[config.mk]
export PLATFORM = ihp-sg13g2
export DESIGN_NAME = code_entry_ctrl
export DESIGN_NICKNAME = d
export VERILOG_FILES = /design/src/rtl/code_pkg.sv /design/src/rtl/code_entry_ctrl_sync2.sv /design/src/rtl/code_entry_ctrl.sv
export SDC_FILE = /design/constraint.sdc
export NUM_CORES = 1
export LEC_CHECK = 0
export BUFFER_PORTS_ARGS = -buffer_cell sg13g2_buf_2
export CAP_MARGIN = 10
export CORE_AREA = 18 18 81 84
export CTS_CLUSTER_DIAMETER = 200
export DETAILED_ROUTE_END_ITERATION = 12
export DIE_AREA = 0 0 99 102
export HOLD_SLACK_MARGIN = 0.03
export PLACE_DENSITY = 0.8
export SYNTH_ARGS = -nofsm -noshare
export SYNTH_HDL_FRONTEND = slang
export SYNTH_SLANG_ARGS = --single-unit
[constraint.sdc]
create_clock -name clk -period 1.9 [get_ports clk]
set_input_delay 0.38 -clock clk [delete_from_list [all_inputs] [get_ports clk]]
set_output_delay 0.38 -clock clk [all_outputs]
set_load 0.01 [all_outputs]
[src/rtl/code_pkg.sv]
// Shared types for the code entry stage: FSM state encoding and code width.
package code_pkg;

  localparam int CODE_W = 4;

  typedef enum logic [1:0] {
    IDLE        = 2'd0,
    DEB_PRESS   = 2'd1,
    PRESSED     = 2'd2,
    DEB_RELEASE = 2'd3
  } state_t;

endpackage

[src/rtl/code_entry_ctrl_sync2.sv]
// Generic two-flop synchroniser for asynchronous inputs; reset clears both stages.
module sync2 #(
  parameter int WIDTH = 1
) (
  input  logic             clk,
  input  logic             rst_n,
  input  logic [WIDTH-1:0] d,
  output logic [WIDTH-1:0] q
);

  logic [WIDTH-1:0] meta;

  always_ff @(posedge clk or negedge rst_n) begin
    if (!rst_n) begin
      meta <= '0;
      q    <= '0;
    end else begin
      meta <= d;
      q    <= meta;
    end
  end

endmodule

[src/rtl/code_entry_ctrl.sv]
// Debounced pushbutton capture of a 4-bit switch code for the Display encoder.
// The code is latched only on a confirmed press and held stable between presses.
module code_entry_ctrl
  import code_pkg::*;
#(
  parameter int  DEB_CYCLES = 16,
  localparam int CNT_W      = $clog2(DEB_CYCLES + 1)
) (
  input  logic       clk,
  input  logic       reset,
  input  logic [3:0] sw,
  input  logic       btn,
  input  logic       clr,
  output logic       a,
  output logic       b,
  output logic       c,
  output logic       d,
  output logic       ready,
  output logic       cap_pulse,
  output logic [3:0] entry_cnt
);

  localparam logic [CNT_W-1:0] CNT_LAST = CNT_W'(DEB_CYCLES - 1);

  logic              btn_s;
  logic [CODE_W-1:0] sw_s;

  sync2 #(.WIDTH(1)) u_btn_sync (
    .clk   (clk),
    .rst_n (reset),
    .d     (btn),
    .q     (btn_s)
  );

  sync2 #(.WIDTH(CODE_W)) u_sw_sync (
    .clk   (clk),
    .rst_n (reset),
    .d     (sw),
    .q     (sw_s)
  );

  state_t            state, state_nxt;
  logic [CNT_W-1:0]  cnt, cnt_nxt;
  logic              capture;
  logic [CODE_W-1:0] code;

  always_ff @(posedge clk or negedge reset) begin
    if (!reset) begin
      state <= IDLE;
      cnt   <= '0;
    end else begin
      state <= state_nxt;
      cnt   <= cnt_nxt;
    end
  end

  // The counter tracks how many consecutive samples agree with the pending level.
  always_comb begin
    state_nxt = state;
    cnt_nxt   = cnt;
    capture   = 1'b0;
    case (state)
      IDLE: begin
        if (btn_s) begin
          state_nxt = DEB_PRESS;
          cnt_nxt   = CNT_W'(1);
        end
      end
      DEB_PRESS: begin
        if (!btn_s) begin
          state_nxt = IDLE;
          cnt_nxt   = '0;
        end else if (cnt == CNT_LAST) begin
          state_nxt = PRESSED;
          cnt_nxt   = '0;
          capture   = 1'b1;
        end else begin
          cnt_nxt = cnt + CNT_W'(1);
        end
      end
      PRESSED: begin
        if (!btn_s) begin
          state_nxt = DEB_RELEASE;
          cnt_nxt   = CNT_W'(1);
        end
      end
      DEB_RELEASE: begin
        if (btn_s) begin
          state_nxt = PRESSED;
          cnt_nxt   = '0;
        end else if (cnt == CNT_LAST) begin
          state_nxt = IDLE;
          cnt_nxt   = '0;
        end else begin
          cnt_nxt = cnt + CNT_W'(1);
        end
      end
    endcase
  end

  // Capture outranks clr so a collision still presents the fresh code.
  always_ff @(posedge clk or negedge reset) begin
    if (!reset) begin
      code      <= '0;
      ready     <= 1'b0;
      cap_pulse <= 1'b0;
      entry_cnt <= '0;
    end else begin
      cap_pulse <= capture;
      if (capture) begin
        code      <= sw_s;
        ready     <= 1'b1;
        entry_cnt <= entry_cnt + 4'd1;
      end else if (clr) begin
        ready <= 1'b0;
      end
    end
  end

  assign a = code[3];
  assign b = code[2];
  assign c = code[1];
  assign d = code[0];

endmodule

==> results of run 1 <==
==> synthesized netlist by cell type (all sizes together) <==
master	count
dfrbpq	27
xor2	6
mux2	5
nand2	5
nand3	5
inv	4
nor4	4
nand4	3
nor2	3
a21oi	2
nand2b	2
nor3	2
o21ai	2
xnor2	2
and3	1
nand3b	1
nor2b	1
or2	1
==> per-stage QoR <==
stage | setup WS [ps] | hold slack [ps] | power [mW]
3_3_place_gp | 780 | 185 | 0.823
3_5_place_dp | 737 | 184 | 0.825
6_report | 712 | 194 | 0.972
2_1_floorplan | 872 | 184 | 0.808
4_1_cts | 711 | 200 | 0.978
5_1_grt | 554 | 209 | 1.01
==> cell type report <==
class	instances	area [µm²]	share of cell area [%]
multi-input cells	45	512	24.5
repair buffers	20	178	8.53
clock buffers	5	45.4	2.18
flip-flops and latches	27	1320	63.4
inverters	4	21.8	1.04
clock inverters	1	5.44	0.261
==> power breakdown <==
| part | total (mW) | internal, mW | switching (mW) |
|---|---|---|---|
| registers | 0.783 | 0.773 | 0.0100 |
| logic | 0.0291 | 0.0114 | 0.0177 |
| clock network | 0.160 | 0.0545 | 0.105 |
| total | 0.972 | 0.839 | 0.133 |
==> per-layer routing <==
layer / track usage, % / share of wire, %
Metal2: 10.2 / 59
Metal3: 5.43 / 40
Metal4: 0 / 0.98
Metal5: 0 / 0
==> worst paths after layout <==
| path | start | to | cells past startpoint |
|---|---|---|---|
| max | cnt[0] | code[3] | 3 |
| max in group asynchronous | reset | entry_cnt[0] | 3 |
| min | u_sw_sync.meta[0] | u_sw_sync.q[0] | 0 |
| max reg2reg | cnt[0] | code[3] | 3 |
| min in group asynchronous | reset | state[1] | 1 |
| min reg2reg | u_sw_sync.meta[0] | u_sw_sync.q[0] | 0 |
==> sequential cells by signal (all words and copies together) (netlist names) <==
signal and cells:
u_sw_sync.meta 4, cnt 5, cap_pulse 1, state 2
u_btn_sync.q 1, u_btn_sync.meta 1, u_sw_sync.q 4, ready 1
code 4, entry_cnt 4
==> kinds of logic (layout without fill, tap and decap cells) <==
kind of cell	after synthesis	count (layout)
buffers and inverters	4	30
muxes	5	5
and+or+nand+nor	28	28
xor gates and xnor gates	8	8
DFF	27	27
AOI/OAI and AO/OA	4	4
==> worst max-delay path, delay by kind of cell, from the launching register on <==
family,cells,cell delay [ps]
DFF,1,270
muxes,1,220
and+or+nand+nor,2,580
==> flow_summary.toml, run 1 <==
[flow_run]
drv_cap = 0

[sta]
skew_ps = 7.57
drv_fanout = 0
fin_crit_sh_pct = 62.5
hold_viol = 0
slew_violations = 0
grt_setup_unrepaired = "false"
max-slew-margin-rel_pct = 88.2
worst_pin_slew_ps = 295
finalSetupViolCount = 0
fin_setup_tns_ps = 0
fin_crit_ps = 1190
fmax_ghz = 0.842

[worst_hold_path]
min_path_type = "flop to flop"

[layout]
fillers = 204
syn2layout_area_growth_pct = 12.3
final_cell_mix = "dfrbpq_1, buf_2, xor2_1"
instances_no_fill = 102
fin_area_um2 = 2080
layout.nets = 111
final_common_cell = "dfrbpq_1"
post_route_cells_drive_above_1_share_pct = 24.5
insertedDiodeCount = 0
fin_util_pct = 52.0

[grt]
grt_pass1_vias = 626
grt_pass1_wl_um = 3950
antenna_found_initial = 0
gr-total-overflow = 0
grt_util_all_layers_pct = 3.79
grt_max_degree = 9

[routing]
routed_wl_um = 2350
num_vias = 592
route.detailed.drc = 0
dr.pass1.iters = 2
metal3RoutedLength_um = 944
avgViaCountPerCell = 5.80
ant_nets = 0
wl_per_cell_um = 23.1
drtIter0Drc = 67
wl_metal2_um = 1390
dr_wl_metal4_um = 23

[clock_network]
cts_resized = 0
clkLatencyLatePin_ps = 200
htreeDepth = 2
holdBufCountCts = 0
cts.sinks = 27
cts.reportedPaths.clkPinSlew_ps = 70
clockRootBuffer = "buf_2"
cts_tree = "done"
cts_made_buffers = 5
cts_setup_buffers = 0
clk_path_buf_depth = 2

[placement]
dp_hpwl_um = 1760
placed_cell_area_um2 = 2030
place_congestion = 0.472
dp_cells = 96
port_buffers = 17

[floorplan]
die_area_um2 = 10100
pin_count = 18
die_y_um = 102
tap_cells = 0
dieWidth_um = 99
rows = 17
core_um2 = 4010
start_util_pct = 46.3

[synthesis]
synth_comb_area_leader = "simple AND/OR/NAND/NOR gates"
avgSynthCellArea_um2 = 24.4
synth_top_area_share_pct = 71.3
yosys-top-cells-area = "dfrbpq_1, mux2_1, xor2_1"
synth_area_um2 = 1860
synth_mux_area_share_pct = 4.89
synth_seq_cells = 27
yosys.area.top_type = "dfrbpq_1"
yosysWarnings = 1
ys_seq_area_share_pct = 71.3
syn_nets = 84
synth-simple-area-share_pct = 14.5
yosysUniqueCellTypes = 19
synthCells = 76
synth_compound_area_share_pct = 1.96
synth_xor_xnor_area_share_pct = 6.26

[status]
status = "complete, no violations"

[worst_setup_path]
reg2reg_slack_ps = 710
critPathRequiredTime_ps = 1990
cp_slowest_stage_delay_ps = 310
crit_path_top_delay_cell = "nand4_1"
path_max_fanout = 6
startpoint_type = "flop"
cp.arrival_ps = 1270
path_class = "flop to flop"
end_kind = "flop"
crit_chain = "nand4_1, nor3_2, mux2_1"

[power_and_ir_drop]
p_leak_nw = 134
powerDensity_nw_per_um2 = 466
ir_worst_vdd_mv = 1.89
(Power assumes the default switching activity.)
==> run 2, diff against run 1 <==
- CORE_AREA: 18 18 81 84 -> not set
- CORE_MARGIN: not set -> 18
- CORE_UTILIZATION: not set -> 48
- DIE_AREA: 0 0 99 102 -> not set
- PLACE_DENSITY: 0.8 -> 0.83
- clock period: 1.9 -> 1 ns (I/O delays scaled with it)
==> run 2 against run 1 <==
Net effect:
- count of clock-buffer cells in the layout rose by 2
- fmax rose by 29%
- hold slack got worse by 110 ps
- cell area rose by 6.0%
- flip-flop and latch count did not move
- critical path depth rose by 1
- setup slack got worse by 630 ps
- critical endpoint is now entry_cnt[3]
==> flow_summary.toml, run 2 (synthesized netlist as in run 1, its figures left out) <==
[sta]
slew_violations = 0
finalWorstSetupSlack_ps = 79.8
drv_fanout = 0
hold_viol = 0
finalSetupViolCount = 0
fin_crit_sh_pct = 92.0
worst_pin_slew_ps = 271
skew_ps = 8.95
fmax_ghz = 1.09
max-slew-margin-rel_pct = 89.2
fin_crit_ps = 920
grt_setup_unrepaired = "false"

[floorplan]
dieWidth_um = 98.2
die_area_um2 = 9640
core_um2 = 3740
rows = 16
pin_count = 18
tap_cells = 0
die_y_um = 98.2
start_util_pct = 49.6

[routing]
dr_wl_metal4_um = 60
routed_wl_um = 2620
ant_nets = 0
wl_metal2_um = 1440
drtIter0Drc = 55
avgViaCountPerCell = 6.11
num_vias = 678
metal3RoutedLength_um = 1120
dr.pass1.iters = 4
route.detailed.drc = 0
wl_per_cell_um = 23.6

[grt]
grt_pass1_vias = 702
gr-total-overflow = 0
antenna_found_initial = 0
grt_pass1_wl_um = 4170
grt_util_all_layers_pct = 4.15
grt_max_degree = 9

[layout]
multi_input_area_um2 = 548
insertedDiodeCount = 0
post_route_cells_drive_above_1_share_pct = 30.6
syn2layout_area_growth_pct = 19.1
final_cell_mix = "dfrbpq_1, buf_2, buf_1"
final-seq-area_um2 = 1330
layout.nets = 118
fin_area_um2 = 2210
largest_reg_flops = 5
fillers = 198
regMostFlops = "cnt"

[worst_setup_path]
path_class = "flop to flop"
crit_chain = "nand4_1, buf_2, nor4_2, xor2_1"
critPathRequiredTime_ps = 1080
end_kind = "flop"
critPathTopFamily = "simple AND/OR/NAND/NOR gates"
crit_path_top_delay_cell = "dfrbpq_2"
startpoint_type = "flop"
cp_num_buf_inv = 1
cp_slowest_stage_delay_ps = 230
path_max_fanout = 6
cp.arrival_ps = 1010

[placement]
pre_cts_slack_ps = 21.1
placed_cell_area_um2 = 2080
dp_hpwl_um = 1890
place_congestion = 0.456
port_buffers = 17

[clock_network]
cts_tree = "done"
holdBufCountCts = 0
clockRootBuffer = "buf_2"
cts.reportedPaths.clkPinSlew_ps = 80
cts.sinks = 27
cts_made_buffers = 5
clk_path_buf_depth = 2
htreeDepth = 2
clkLatencyLatePin_ps = 200

[power_and_ir_drop]
finalPower_mw = 1.89
ir_worst_vdd_mv = 4.86
p_leak_nw = 107
powerDensity_nw_per_um2 = 854

[flow_run]
drv_cap = 0

[worst_hold_path]
min_path_type = "input port to flop"

[status]
status = "complete, no violations"
==> run 2: changes by cell type in the layout (fill, tap and decap cells not counted), sizes merged <==
cell,change
buf,+9
==> run 2: worst register-to-register path: cells and delay by family (launching register included) <==
family,cells,stage delay (ps)
flops,1,230
simple gates,2,300
buf+inv,1,150
xor+xnor,1,130
==> run 2: area by class of cell <==
class / count / area share (%)
clock buffers: 7 / 2.71
inverters: 4 / 0.985
clock inverters: 1 / 0.246
multi-input cells: 45 / 24.8
flip-flops and latches: 27 / 60.2
repair buffers: 27 / 11.1
==> run 2: power breakdown <==
part           switching, mW  internal (mW)  total [mW]
sequential            0.0167           1.47        1.49
clock                  0.212          0.126       0.338
combinational         0.0384         0.0238      0.0622
==> run 2: final timing paths <==
kind	start	cells past startpoint	slack [ps]	end
worst max-delay path	cnt[0]	4	80	entry_cnt[3]
worst min-delay path	sw[1]	1	80	u_sw_sync.meta[1]
worst max register to register	cnt[0]	4	80	entry_cnt[3]
worst min register to register	u_sw_sync.meta[0]	0	200	u_sw_sync.q[0]
max in group asynchronous	reset	2	550	state[1]
min in group asynchronous	reset	1	190	u_sw_sync.meta[1]
==> run 2: metrics by stage <==
step | hold WS (ps) | utilization [%] | setup TNS [ps] | instances
floorplan | 184 | - | -21.8 | 76
global placement | 184 | 55.6 | 0 | 102
detailed placement | 184 | 55.6 | 0 | 102
CTS | 77.9 | 57.4 | 0 | 110
global route | 53.0 | 59.0 | 0 | 111
finish | 83.9 | 59.0 | 0 | 111
==> run 2: layer usage <==
| metal | global-route usage [%] | up-vias | part of all wire (%) |
|---|---|---|---|
| Metal1 | - | 352 | - |
| Metal2 | 11.1 | 310 | 55 |
| Metal3 | 6.15 | 16 | 43 |
| Metal4 | 0 | 0 | 2.3 |
| Metal5 | 0 | - | 0 |
==> run 2: what timing repair did <==
| item | in CTS | in global routing |
|---|---|---|
| endpoints found under the hold margin | 0 | 0 |
| resized for setup | 0 | 5 |
| setup buffers | 0 | 1 |
| setup endpoints to repair | 0 | 10 |
==> run 3, diff against run 2 <==
==> constraint.sdc (replaced) <==
create_clock -name clk -period 1 [get_ports clk]
set_input_delay 0.1 -clock clk [delete_from_list [all_inputs] [get_ports clk]]
set_output_delay 0.1 -clock clk [all_outputs]
set_load 0.01 [all_outputs]
==> run 3 against run 2 <==
Net effect:
- count of clock-buffer cells in the layout is the same
- die area stayed put
- largest power group unchanged
- largest cell class unchanged
- setup slack worse by 12 ps
- via count decreased by 1.0%
==> flow_summary.toml, run 3 (synthesized netlist as in run 1, its figures left out) <==
[status]
status = "complete, no violations"

[flow_run]
drv_cap = 0

[worst_setup_path]
critPathRequiredTime_ps = 1090
critPathTopFamily = "simple AND/OR/NAND/NOR gates"
crit_path_top_delay_cell = "dfrbpq_2"
cp_slowest_stage_delay_ps = 230
end_kind = "flop"
path_max_fanout = 6
path_class = "flop to flop"
cp_num_buf_inv = 1
startpoint_type = "flop"
cp.arrival_ps = 1020
crit_chain = "nand4_1, buf_2, nor4_1, xor2_1"

[clock_network]
htreeDepth = 2
cts_tree = "done"
clockRootBuffer = "buf_2"
clkLatencyLatePin_ps = 200
cts.reportedPaths.clkPinSlew_ps = 70
cts.sinks = 27
clk_path_buf_depth = 2
cts_made_buffers = 5

[grt]
grt_pass1_wl_um = 4110
grt_pass1_vias = 689
grt_util_all_layers_pct = 4.17
grt_max_degree = 9
antenna_found_initial = 0
gr-total-overflow = 0

[power_and_ir_drop]
powerDensity_nw_per_um2 = 822
ir_worst_vdd_mv = 4.10
p_leak_nw = 105

[sta]
fin_crit_sh_pct = 93.2
slew_violations = 0
finalSetupViolCount = 0
fmax_ghz = 1.07
max-slew-margin-rel_pct = 89.6
drv_fanout = 0
fin_hold_ws_ps = 113
skew_ps = 4.09
hold_viol = 0
worst_pin_slew_ps = 262
fin_crit_ps = 932
finalWorstSetupSlack_ps = 67.8

[routing]
avgViaCountPerCell = 5.64
metal3RoutedLength_um = 1040
dr_wl_metal4_um = 28
dr.pass1.iters = 4
wl_per_cell_um = 21.3
wl_metal2_um = 1460
ant_nets = 0
num_vias = 671
drtIter0Drc = 44
routed_wl_um = 2530
route.detailed.drc = 0

[floorplan]
pin_count = 18
core_um2 = 3740
dieWidth_um = 98.2
tap_cells = 0
die_area_um2 = 9640
start_util_pct = 49.6
die_y_um = 98.2
rows = 16

[placement]
dp_hpwl_um = 1840
placed_cell_area_um2 = 2100
place_congestion = 0.456
port_buffers = 17
dp_cells = 104
pre_cts_slack_ps = 35.9

[layout]
regMostFlops = "cnt"
insertedDiodeCount = 0
largest_reg_flops = 5
fillers = 178
syn2layout_area_growth_pct = 24.0
post_route_cells_drive_above_1_share_pct = 27.7
fin_area_um2 = 2300
final_cell_mix = "dfrbpq_1, buf_2, buf_1"
layout.nets = 126
instances_no_fill = 119

[worst_hold_path]
min_path_type = "input port to async pin"
-- run 3: routing by layer --
metal / vias to the layer above / GRT usage (%) / part of all wire [%]
Metal5: - / 0 / 0
Metal4: 0 / 0 / 1.1
Metal3: 9 / 5.73 / 41
Metal2: 295 / 11.8 / 58
Metal1: 367 / - / -
-- run 3: final timing paths --
check | start | endpoint | slack, ps | cells after the start
setup / recovery | cnt[0] | entry_cnt[1] | 70 | 4
hold / removal | reset | code[2] | 110 | 1
setup reg to reg | cnt[0] | entry_cnt[1] | 70 | 4
hold reg to reg | u_sw_sync.meta[0] | u_sw_sync.q[0] | 200 | 0
max in group asynchronous | reset | cnt[2] | 620 | 2
min in group clk | clr | ready | 130 | 3
-- run 3: layout make-up --
cell class / count / area (µm²) / share of cell area [%]
flip-flops and latches: 27 / 1330 / 57.8
inverters: 4 / 21.8 / 0.946
repair buffers: 35 / 348 / 15.1
clock buffers: 7 / 59.9 / 2.60
multi-input cells: 45 / 537 / 23.3
clock inverters: 1 / 5.44 / 0.236
-- run 3: where the power goes --
part / switching (mW) / internal [mW] / total [mW]
registers: 0.0161 / 1.47 / 1.49
logic: 0.0385 / 0.0353 / 0.0738
clock network: 0.206 / 0.126 / 0.332
-- run 3: through the flow --
step / util [%] / power [mW] / setup TNS, ps
finish: 61.5 / 1.89 / 0
global route: 61.5 / 1.95 / -5.46
global placement: 56.0 / 1.57 / 0
floorplan: - / 1.54 / -21.8
CTS: 59.9 / 1.91 / 0
detailed placement: 56.0 / 1.58 / 0
-- run 3: timing repair --
item,CTS,global route
hold buffers,5,0
hold endpoints to repair,5,0
endpoints found under the setup margin,0,8
resized for setup,0,4
setup buffers,0,2
